File: src/rtl/prog_scheduler.sv
// prog_scheduler: run sequencer and round-robin arbiter in front of the single-cycle processor.
// A host is granted, the processor is held in init, then started. The block waits for
// the processor's done flag under a cycle-count watchdog and reports status back to that host.
//
// Ports:
//   clk           system clock, rising edge
//   reset         synchronous active-low block reset
//   host_req      per-host run request (level, held until host_done)
//   host_grant    one-hot owner of the current run, 0 when idle
//   host_done     one-cycle completion pulse to the granted host
//   host_timeout  qualifies host_done: 1 = watchdog expired, 0 = processor halted
//   cycle_count   run length of the last completed run
//   busy          high in every state except idle
//   prog_reset    active-high init to the processor
//   prog_req      start request to the processor
//   prog_ack      processor done (halt) flag
module prog_scheduler #(
    parameter int unsigned NREQ        = 4,
    parameter int unsigned CW          = 16,
    parameter int unsigned TIMEOUT     = 4000,
    parameter int unsigned INIT_CYCLES = 2
) (
    input  logic            clk,
    input  logic            reset,
    input  logic [NREQ-1:0] host_req,
    output logic [NREQ-1:0] host_grant,
    output logic [NREQ-1:0] host_done,
    output logic            host_timeout,
    output logic [CW-1:0]   cycle_count,
    output logic            busy,
    output logic            prog_reset,
    output logic            prog_req,
    input  logic            prog_ack
);

    localparam int unsigned PW = (NREQ > 1) ? $clog2(NREQ) : 1;
    localparam int unsigned IW = $clog2(INIT_CYCLES + 1);

    typedef enum logic [2:0] {StIdle, StInit, StStart, StRun, StDone} state_e;

    state_e          state_q, state_d;
    logic [PW-1:0]   ptr_q, ptr_d;
    logic [PW-1:0]   idx_q, idx_d;
    logic [NREQ-1:0] grant_q, grant_d;
    logic            timeout_q, timeout_d;
    logic [CW-1:0]   cnt_q, cnt_d;
    logic [CW-1:0]   count_q, count_d;
    logic [IW-1:0]   init_q, init_d;
    logic [CW-1:0]   cnt_inc;

    logic            pick_found;
    logic [PW-1:0]   pick_j;
    logic [PW-1:0]   pick_idx;
    logic [NREQ-1:0] pick_onehot;

    assign cnt_inc = cnt_q + 1'b1;

    // First requester at or above the pointer, wrapping at NREQ.
    always_comb begin
        pick_found  = 1'b0;
        pick_j      = '0;
        pick_idx    = '0;
        pick_onehot = '0;
        for (int unsigned i = 0; i < NREQ; i++) begin
            pick_j = PW'((32'(ptr_q) + i) % NREQ);
            if (!pick_found && host_req[pick_j]) begin
                pick_found  = 1'b1;
                pick_idx    = pick_j;
                pick_onehot = NREQ'(1) << pick_j;
            end
        end
    end

    always_comb begin
        state_d   = state_q;
        ptr_d     = ptr_q;
        idx_d     = idx_q;
        grant_d   = grant_q;
        timeout_d = timeout_q;
        cnt_d     = cnt_q;
        count_d   = count_q;
        init_d    = init_q;
        unique case (state_q)
            StIdle: begin
                grant_d = '0;
                if (pick_found) begin
                    grant_d = pick_onehot;
                    idx_d   = pick_idx;
                    init_d  = '0;
                    state_d = StInit;
                end
            end
            StInit: begin
                if (init_q == IW'(INIT_CYCLES - 1)) begin
                    state_d = StStart;
                end else begin
                    init_d = init_q + 1'b1;
                end
            end
            StStart: begin
                cnt_d   = '0;
                state_d = StRun;
            end
            StRun: begin
                cnt_d = cnt_inc;
                // Ack wins over the watchdog when both land in the same cycle.
                if (prog_ack) begin
                    count_d   = cnt_inc;
                    timeout_d = 1'b0;
                    state_d   = StDone;
                end else if (cnt_inc == CW'(TIMEOUT)) begin
                    count_d   = CW'(TIMEOUT);
                    timeout_d = 1'b1;
                    state_d   = StDone;
                end
            end
            StDone: begin
                grant_d   = '0;
                timeout_d = 1'b0;
                ptr_d     = (idx_q == PW'(NREQ - 1)) ? '0 : idx_q + 1'b1;
                state_d   = StIdle;
            end
            default: state_d = StIdle;
        endcase
    end

    always_ff @(posedge clk) begin
        if (!reset) begin
            state_q   <= StIdle;
            ptr_q     <= '0;
            idx_q     <= '0;
            grant_q   <= '0;
            timeout_q <= 1'b0;
            cnt_q     <= '0;
            count_q   <= '0;
            init_q    <= '0;
        end else begin
            state_q   <= state_d;
            ptr_q     <= ptr_d;
            idx_q     <= idx_d;
            grant_q   <= grant_d;
            timeout_q <= timeout_d;
            cnt_q     <= cnt_d;
            count_q   <= count_d;
            init_q    <= init_d;
        end
    end

    // Moore decodes of the registered state.
    assign host_grant   = grant_q;
    assign host_done    = (state_q == StDone) ? grant_q : '0;
    assign host_timeout = timeout_q;
    assign cycle_count  = count_q;
    assign busy         = (state_q != StIdle);
    assign prog_reset   = (state_q == StIdle) || (state_q == StInit);
    assign prog_req     = (state_q == StStart);

endmodule

File: config.mk
export PLATFORM = asap7
export DESIGN_NAME = prog_scheduler
export DESIGN_NICKNAME = d
export VERILOG_FILES = /design/src/rtl/prog_scheduler.sv
export SDC_FILE = /design/constraint.sdc
export NUM_CORES = 1
export LEC_CHECK = 0
export ABC_AREA = 1
export BUFFER_PORTS_ARGS = -buffer_cell BUFx2_ASAP7_75t_R
export CAP_MARGIN = 20
export CORE_UTILIZATION = 30
export CORNER = TC
export DETAILED_ROUTE_END_ITERATION = 8
export PLACE_DENSITY = 0.48
export SLEW_MARGIN = 20
export SYNTH_ARGS = -nofsm -noshare
export SYNTH_HDL_FRONTEND = slang
export SYNTH_SLANG_ARGS = --single-unit
File: constraint.sdc
# times in ps, capacitances in fF
create_clock -name clk -period 955 [get_ports clk]
set_input_delay 95.5 -clock clk [delete_from_list [all_inputs] [get_ports clk]]
set_output_delay 95.5 -clock clk [all_outputs]
set_load 2 [all_outputs]
## Word level (Yosys, flattened, before mapping)

Cells that the tools add are included.

- Order comparisons: 4
- Reduce and logical (&&, ||, !) cells: 19
- Equality and inequality tests: 11
- $add $sub $neg: 6
- Mux-type cells: 38
- Shift operators: 4

Operators with widths:

| operator | count |
|---|---|
| 16-bit two-way mux | 2 |
| 16-bit case mux with 2 select lines | 1 |
| 4-bit two-way mux | 6 |
| 16-bit by 1-bit adder with 16-bit output (second input constant) | 1 |
| 16-bit by 12-bit equality test with 1-bit output (second input constant) | 1 |
| 1-bit by 2-bit left shift with 4-bit output (first input constant) | 4 |
| 2-bit two-way mux | 7 |
| 2-bit by 3-bit less-than comparator with 1-bit output (second input constant) | 4 |
| 3-bit two-way mux | 4 |
| 3-bit case mux with 4 select lines | 1 |
| 1-bit two-way mux | 10 |
| 2-bit nonzero test | 5 |
| 1-bit binary-select mux with 2-bit select | 4 |
| 4-bit case mux with 2 select lines | 1 |
| 2-bit by 1-bit adder with 2-bit output (second input constant) | 3 |
| 3-bit by 2-bit equality test with 1-bit output (second input constant) | 2 |
| 2-bit inequality test (second input constant) | 3 |
| 2-bit AND reduction | 3 |
| 3-bit AND reduction | 2 |
| 2-bit adder (second input constant) | 2 |
| 2-bit case mux with 2 select lines | 1 |
| 3-bit by 1-bit equality test with 1-bit output (second input constant) | 1 |
| 3-bit equality test (second input constant) | 1 |
| 1-bit logical AND | 3 |
| other kinds (8) | 10 |

- Bits in registers: 46
- Input bits: 7
- Output and inout bits: 28
- Logic and storage cells: 90

## Logic depth before layout (Yosys ltp)

Gate-level depths: netlist of the first run.

- Depth in word-level cells: 14
- Gate-level depth with buffers: 14
- Gate-level depth less buffers: 13

## Worst setup path before layout of the first run

OpenSTA, ideal clock, no wires.

- Kind: reg-to-reg
- From: reg cnt_q[4]
- To: reg count_q[0] (netlist: cycle_count[0])
- Data required time: 933.5 ps
- Path slack: 628.7 ps
- Library setup time: 21.5 ps
- Cell stages (with the launch flop): 12
- Clock period less this slack: 326.3 ps
- Path buffers: 1
- Arrival time: 304.8 ps
- Cell sequence: DFFHQNx1 -> NOR2x2 -> NAND2x2 -> NOR2x2 -> NAND2x2 -> XNOR2x2 -> NAND2x1 -> NOR2x1 -> AOI21x1 -> BUFx6f -> OAI21x1 -> AOI21x1

- Longest elaborated chain between the ends: 4

Ends and longest elaborated chain:

| item | line | text |
|---|---|---|
| start, declared | 46 | `logic [CW-1:0] cnt_q, cnt_d;` |
| start signal, assigned | 143 | `cnt_q <= cnt_d;` |
| 16-bit by 1-bit adder with 16-bit output | 56 | `assign cnt_inc = cnt_q + 1'b1;` |
| 16-bit by 12-bit equality test with 1-bit output | 111 | `end else if (cnt_inc == CW'(TIMEOUT)) begin` |
| 2-bit nonzero test (no line) | n/a |  |
| 2-bit AND reduction (no line) | n/a |  |
| end signal, assigned | 144 | `count_q <= count_d;` |
| end, declared | 47 | `logic [CW-1:0] count_q, count_d;` |

No other way between the ends.
A chain may end at the register's enable or synchronous reset.

## Worst setup path after layout of the first run

- From: reg state_q[1]
- To: reg cnt_q[13]

- Longest elaborated chain between the ends: 2
- Elaborated cells between the ends (all ways): 4
- Those cells by class: 2 x eq/ne; 1 x mux; 1 x reduce/logical

Ends and longest elaborated chain:

| item | line | text |
|---|---|---|
| start, declared | 41 | `state_e state_q, state_d;` |
| start signal, assigned | 129 | `state_q <= StIdle;` |
| start signal, assigned | 138 | `state_q <= state_d;` |
| 3-bit by 2-bit equality test with 1-bit output | 83 | `unique case (state_q)` |
| 16-bit case mux with 2 select lines or 2-bit nonzero test (tied branches) | n/a |  |

Several ways; a longest one is shown, not always the timed one.

==> flow_summary.ini, run 1 <==
[run_status]
outcome = complete, no violations

[worst_setup_path]
worstPathArrival_ps = 521
worstSetupStartpointType = register
cell_with_the_biggest_individual_delay_on_the_critical_path = INVx1_ASAP7_75t_R
timing_worst_setup_path_type = register to register
end_kind = register
worst-r2r-setup-slack_ps = 491
regToRegEndpoint = cnt_q[13]
startpoint_of_the_worst_slack_reg_to_reg_timing_path = state_q[1]
cp.buffers_inverters = 2
worst-endpoint-required_ps = 1012
worstPathMaxFanout = 20
crit_path_cell_trace = INVx1, NAND2x1, NOR2x1, INVx1, NOR2x1, AO21x1, AND2x2
cpLargestDelayFamily = simple AND/OR/NAND/NOR gates
timing.critical_path.slowest_cell_delay_ps = 117
r2r_cells = 7

[clock_tree]
worst_skew_pair.late_latency_ps = 59
post_cts_resized = 0
numCtsBuffers = 5
post_cts_hold_buffer_count = 0
tritoncts_num_sinks = 46
postCtsSetupRepairBufs = 0
max-clock-path-buffers = 2
worst_setup_hold_path_clk_slew_ps = 25
htree_levels = 2
cts-root-buf = BUFx4_ASAP7_75t_R
tritoncts = done

[timing]
hold_violations = 0
unrepaired_setup_endpoints_after_global_routing = no
finalSetupTns_ps = 0
fin_skew_ps = 3.84
slew_violations = 0
maxSlewHeadroom_pct = 37.8
tightestPinTransition_ps = 199
timing.fmax_mhz = 2160
fin_crit_sh_pct = 48.6
setup_violations = 0
layout_min_cycle_time_ps = 464

[routing]
detail_route.iter0.violations = 53
drt.antenna.violating_nets = 0
detail_route.wl_per_cell_um = 1.64
wl_m4_um = 43
route.m3.wl_um = 374
drc_violation_count_after_routing = 0
route.layer.m2.wl_um = 371
drt_wl_total_um = 811
drt_pre_antenna_iters = 3
route.vias.total = 2890
average_vias_per_placed_instance = 5.83

[global_route]
grt_pass1_vias = 2714
grt_first_pass_wirelength_um = 1340
grt_start_max_net_pins = 27
gr-total-overflow = 0
track_usage_pct = 5.09

[power_and_ir_drop]
power_frac_clock_pct = 27.1
power.share.combinational_pct = 25.3
static-leakage-power_uw = 0.0433
fin_total_pwr_uw = 136
vdd_ir_drop_max_mv = 0.883
power.share.switching_pct = 32.5
internal_power_contribution_uw = 91.4
power.switching_uw = 44.1
power-per-cell-area_nw_per_um2 = 2730
seqPwrFrac_pct = 47.6

[worst_hold_path]
whs_endpoint = host_timeout
worstHoldPathCells = 1
hold_class = register to register
timing.hold.worst.start = host_timeout

[die]
floorplan.die.width_um = 14.3
die_y_um = 14.3
floorplan.initialDensity_pct = 30.5
placement_rows = 45
die-area_um2 = 204
core_area_um2 = 148
design.portCount = 35

[final_layout]
final_core_utilization_pct = 33.5
n_antenna_cell = 0
final_layout_size_suffix_gt1_share_pct = 31.0
fillers = 744
layout.cell_area.non_filler_um2 = 49.7
layout.nets = 413
area_growth_pct = 10.0

[placement]
placedInstanceArea_um2 = 48.8
place.gp.congestion = 0.519
dp.final_hpwl_um = 644
place.port_buffers = 34

[yosys]
syn_inst = 380
synthesized_net_count = 387
seq_area_frac_synth_pct = 29.7
syn_avg_cell_area_um2 = 0.119
synth_seq_cells = 46
netlist_area_um2 = 45.2
ys_types = 36
yosys_warning_total = 1

[run]
maxCapViolCount = 0
-- per-layer routing --
metal / up-vias / GRT usage, % / part of all wire [%]
M1: 1245 / - / -
M2: 1540 / 12.0 / 46
M3: 83 / 9.38 / 46
M4: 22 / 1.64 / 5.3
M5: 0 / 1.83 / 2.7
M6: 0 / 0 / 0
M7: - / 0 / 0
-- metrics by stage --
stage	cells	worst slack, ps	hold slack [ps]
floorplan	380	629	51.4
global placement	489	498	53.0
detailed placement	489	488	53.3
CTS	496	487	53.5
global route	496	466	54.8
finish	496	491	52.9
-- area by class of cell --
type | count | area [µm²] | share of cell area [%]
multi-input cells | 252 | 27.2 | 54.7
inverters | 66 | 3.02 | 6.07
repair buffers | 35 | 2.57 | 5.16
flip-flops and latches | 46 | 13.4 | 27.0
well taps | 90 | 2.62 | 5.28
clock buffers | 7 | 0.919 | 1.85
-- power groups by stage --
stage / logic, µW / registers, µW / clock network (µW)
after floorplan: 30.8 / 66.3 / 0
after global placement: 34.9 / 67.0 / 0
after detailed placement: 34.8 / 67.0 / 0
after CTS: 34.9 / 64.5 / 37.9
after global routing: 36.6 / 64.7 / 39.4
final: 34.3 / 64.5 / 36.7
-- logic make-up (layout without fill, tap and decap cells) --
family                 count (synthesis)  in the layout  share of synthesized area (%)
AO/OA/AOI/OAI                         95             95                           23.6
AND/OR/NAND/NOR                      148            148                           33.3
buffers and inverters                 82            108                           10.2
XOR/XNOR                               9              9                           3.23
flip-flops                            46             46                           29.7
-- Yosys cell counts, drive strengths merged --
master / count / area share [%]
NAND2: 41 / 9.2
OR3: 9 / 1.7
OR2: 1 / 0.19
OA21: 8 / 1.8
AOI21: 37 / 9.5
AND4: 1 / 0.26
AOI211: 2 / 0.77
NOR3: 3 / 1.4
AND3: 4 / 0.77
OR5: 2 / 0.52
BUF: 16 / 3.5
INV: 66 / 6.7
XNOR2: 2 / 0.71
XOR2: 7 / 2.5
AND2: 29 / 5.6
OR4: 4 / 0.94
AO21: 17 / 3.3
AO32: 1 / 0.26
NAND3: 2 / 0.71
DFFHQN: 46 / 30
OAI21: 24 / 6.2
NOR2: 52 / 12
AO22: 4 / 1.2
OA211: 2 / 0.52
-- cell usage in the layout, fill, tap and decap left out --
cell type             count
AND2x2_ASAP7_75t_R       29
AND3x1_ASAP7_75t_R        4
AND4x2_ASAP7_75t_R        1
AO21x1_ASAP7_75t_R       16
AO21x2_ASAP7_75t_R        1
AO22x1_ASAP7_75t_R        4
AO32x1_ASAP7_75t_R        1
AOI211x1_ASAP7_75t_R      2
AOI21x1_ASAP7_75t_R      37
BUFx10_ASAP7_75t_R        2
BUFx2_ASAP7_75t_R        34
BUFx3_ASAP7_75t_R         1
BUFx4_ASAP7_75t_R         5
DFFHQNx1_ASAP7_75t_R     46
INVx1_ASAP7_75t_R        59
INVx2_ASAP7_75t_R         5
INVx3_ASAP7_75t_R         2
NAND2x1_ASAP7_75t_R      31
NAND2x2_ASAP7_75t_R      10
NAND3x1_ASAP7_75t_R       2
NOR2x1_ASAP7_75t_R       37
NOR2x2_ASAP7_75t_R       15
NOR3x1_ASAP7_75t_R        2
NOR3x2_ASAP7_75t_R        1
OA211x2_ASAP7_75t_R       2
OA21x2_ASAP7_75t_R        8
OAI21x1_ASAP7_75t_R      24
OR2x2_ASAP7_75t_R         1
OR3x1_ASAP7_75t_R         9
OR4x1_ASAP7_75t_R         3
OR4x2_ASAP7_75t_R         1
OR5x1_ASAP7_75t_R         2
XNOR2x2_ASAP7_75t_R       2
XOR2x1_ASAP7_75t_R        1
XOR2x2_ASAP7_75t_R        6
-- registers in the layout, indices dropped and copies added, names as in the netlist --
name,count
state_q,3
host_grant,4
host_timeout,1
ptr_q,2
idx_q,2
cnt_q,16
cycle_count,16
init_q,2
-- worst max-delay path by stage --
stage / start / end / slack (ps) / depth (start not counted)
floorplan: cnt_q[4] / cycle_count[0] / 629 / 11
global placement: state_q[1] / cnt_q[13] / 498 / 7
finish: state_q[1] / cnt_q[13] / 491 / 7
CTS: state_q[1] / cnt_q[13] / 487 / 7
detailed placement: state_q[1] / cnt_q[13] / 488 / 7
global route: state_q[1] / cnt_q[13] / 466 / 7
Note: power is estimated with default switching activity, not from simulation.
==> run 2, diff against run 1 <==
--- a/config.mk
+++ b/config.mk
@@ -5,13 +5,13 @@
 export SDC_FILE = /design/constraint.sdc
 export NUM_CORES = 1
 export LEC_CHECK = 0
-export ABC_AREA = 1
+export ABC_AREA = 0
 export BUFFER_PORTS_ARGS = -buffer_cell BUFx2_ASAP7_75t_R
 export CAP_MARGIN = 20
 export CORE_UTILIZATION = 30
 export CORNER = TC
 export DETAILED_ROUTE_END_ITERATION = 8
-export PLACE_DENSITY = 0.48
+export PLACE_DENSITY = 0.5
 export SLEW_MARGIN = 20
 export SYNTH_ARGS = -nofsm -noshare
 export SYNTH_HDL_FRONTEND = slang
==> constraint.sdc (replaced) <==
# times in ps, capacitances in fF
create_clock -name clk -period 406 [get_ports clk]
set_input_delay 40.6 -clock clk [delete_from_list [all_inputs] [get_ports clk]]
set_output_delay 40.6 -clock clk [all_outputs]
set_load 2 [all_outputs]
==> run 2 against run 1 <==
Compared with the run above:
- worst setup slack worse by 450 ps
- largest cell class unchanged
- critical path depth is 1 lower
- area after synthesis is 16% lower
- final area is 14% lower
- non-clock buffer count is 9 higher
- clock-buffer cell count stayed put
- combinational power hardly changed
- routed wire length is 2.3% lower
==> flow_summary.ini, run 2 <==
[run_status]
outcome = complete, no violations

[worst_setup_path]
startpoint_of_the_worst_slack_reg_to_reg_timing_path = cnt_q[4]
timing.critical_path.slowest_cell_delay_ps = 69
end_kind = register
timing_worst_setup_path_type = register to register
cp.buffers_inverters = 0
crit_path_cell_trace = OR5x1, OR5x1, OR4x1, OR5x1, AO21x1, AOI221x1
worstPathMaxFanout = 7
cpMostUsedCell = OR5x1_ASAP7_75t_R
cell_with_the_biggest_individual_delay_on_the_critical_path = DFFHQNx1_ASAP7_75t_R
cpLargestDelayFamily = simple AND/OR/NAND/NOR gates
regToRegEndpoint = cycle_count[5]
worstPathArrival_ps = 409
worst-endpoint-required_ps = 451
r2r_cells = 6
worstSetupStartpointType = register
worst-r2r-setup-slack_ps = 42

[die]
design.portCount = 35
floorplan.initialDensity_pct = 30.6
floorplan.die.width_um = 13.2
die_y_um = 13.2
core_area_um2 = 124
die-area_um2 = 175
placement_rows = 41

[yosys]
synthArstFlopShare_pct = 0
portion_of_synthesized_cell_area_occupied_by_the_leading_cell_type_pct = 35.4
netlist.top_cell.by_area = DFFHQNx1_ASAP7_75t_R
synth-main-ff-cell = DFFHQNx1_ASAP7_75t_R
seq_area_frac_synth_pct = 35.4
synth_seq_cells = 46
netlist_area_um2 = 37.9
syn_inst = 306
synthesized_net_count = 313
ys_types = 31
post-synth-top-count-cell = DFFHQNx1_ASAP7_75t_R
yosys_warning_total = 1
syn_avg_cell_area_um2 = 0.124
synth_top_cells_by_count = DFFHQNx1_ASAP7_75t_R, INVx1_ASAP7_75t_R, OA21x2_ASAP7_75t_R
synth.area.top_cells = DFFHQNx1_ASAP7_75t_R, OA21x2_ASAP7_75t_R, AO22x1_ASAP7_75t_R

[timing]
fin_crit_sh_pct = 89.5
fin_skew_ps = 3.45
slew_violations = 0
maxSlewHeadroom_pct = 57.1
layout_min_cycle_time_ps = 364
hold_violations = 0
finalSetupTns_ps = 0
timing.fmax_mhz = 2750
tightestPinTransition_ps = 137
setup_violations = 0
unrepaired_setup_endpoints_after_global_routing = no

[global_route]
grt_first_pass_wirelength_um = 1280
grt_pass1_vias = 2476
track_usage_pct = 5.69
gr-total-overflow = 0
grt_start_max_net_pins = 32

[routing]
drt_pre_antenna_iters = 3
average_vias_per_placed_instance = 6.38
drc_violation_count_after_routing = 0
detail_route.wl_per_cell_um = 1.89
route.vias.total = 2680
detail_route.iter0.violations = 42
drt.antenna.violating_nets = 0
drt_wl_total_um = 792

[worst_hold_path]
worstHoldPathCells = 2
timing.hold.worst.start = reset
hold_class = input pin to register
whs_endpoint = init_q[0]

[final_layout]
area_growth_pct = 13.0
layout.nets = 345
mostFrequentLayoutCells = DFFHQNx1_ASAP7_75t_R, INVx1_ASAP7_75t_R, BUFx2_ASAP7_75t_R
final_core_utilization_pct = 34.6
n_antenna_cell = 0
mostFrequentLayoutCell = DFFHQNx1_ASAP7_75t_R
final_layout_size_suffix_gt1_share_pct = 34.0

[clock_tree]
post_cts_resized = 0
max-clock-path-buffers = 2
post_cts_hold_buffer_count = 0
tritoncts = done
tritoncts_num_sinks = 46
numCtsBuffers = 5
cts-root-buf = BUFx4_ASAP7_75t_R
postCtsSetupRepairBufs = 0
worst_setup_hold_path_clk_slew_ps = 24
htree_levels = 2
worst_skew_pair.late_latency_ps = 59

[placement]
dp.final_hpwl_um = 585
place.gp.congestion = 0.575
place.port_buffers = 34

[power_and_ir_drop]
static-leakage-power_uw = 0.0397
vdd_ir_drop_max_mv = 2.87
power-per-cell-area_nw_per_um2 = 5700

[run]
maxCapViolCount = 0
-- run 2: cell count changes in the layout (fill, tap and decap cells not counted), sizes merged, moves of 13 or more --
cell	delta
NAND2	-23
NOR2	-39
OA21	+13
OAI21	-16
INV	-24
AOI21	-29
AND3	+14
-- run 2: kinds of logic (layout without fill, tap and decap cells) --
kind of cell / Yosys count / after routing / share of synthesized area [%]
and+or+nand+nor: 97 / 97 / 23.5
DFF: 46 / 46 / 35.4
AOI/OAI and AO/OA: 93 / 93 / 28.5
buffers and inverters: 61 / 93 / 8.78
xor gates and xnor gates: 9 / 9 / 3.81
-- run 2: per-stage QoR --
stage               instance area [µm²]  setup WS [ps]  instances  total power [µW]  hold WS [ps]
floorplan                          37.8           31.8        306               174          51.4
global placement                   42.1           44.9        413               181          53.3
detailed placement                 42.1           43.1        413               181          53.6
CTS                                42.8           40.7        420               247          11.3
global route                       42.8           29.4        420               253          9.73
finish                             42.8           42.5        420               244          12.8
-- run 2: final cells by class --
| type | count | area, µm² |
|---|---|---|
| Clock buffer | 7 | 0.656 |
| Fill cell | 625 | 81.0 |
| Inverter | 42 | 1.84 |
| Multi-Input combinational cell | 199 | 21.1 |
| Sequential cell | 46 | 13.4 |
| Tap cell | 82 | 2.39 |
| Timing Repair Buffer | 44 | 3.35 |
-- run 2: metal layers --
| metal | GRT usage [%] | vias up | wire length, µm |
|---|---|---|---|
| M7 | 0 | - | 0 |
| M6 | 0 | 0 | 0 |
| M5 | 1.42 | 0 | 15 |
| M4 | 2.43 | 22 | 49 |
| M3 | 10.5 | 99 | 371 |
| M2 | 13.6 | 1444 | 356 |
| M1 | - | 1115 | - |
-- run 2: how the worst max path moves through the flow --
stage / endpoint / startpoint / slack [ps] / depth (start not counted)
floorplan: host_timeout / cnt_q[0] / 32 / 8
global placement: cycle_count[5] / cnt_q[4] / 45 / 6
detailed placement: cycle_count[5] / cnt_q[4] / 43 / 6
CTS: cycle_count[5] / cnt_q[4] / 41 / 6
global route: cycle_count[5] / cnt_q[4] / 29 / 6
finish: cycle_count[5] / cnt_q[4] / 42 / 6
-- run 2: power by group --
group / internal, µW / switching, µW / total, µW
Combinational: 14.7 / 19.3 / 34.0
Clock: 27.3 / 41.7 / 68.9
Sequential: 138 / 2.93 / 141
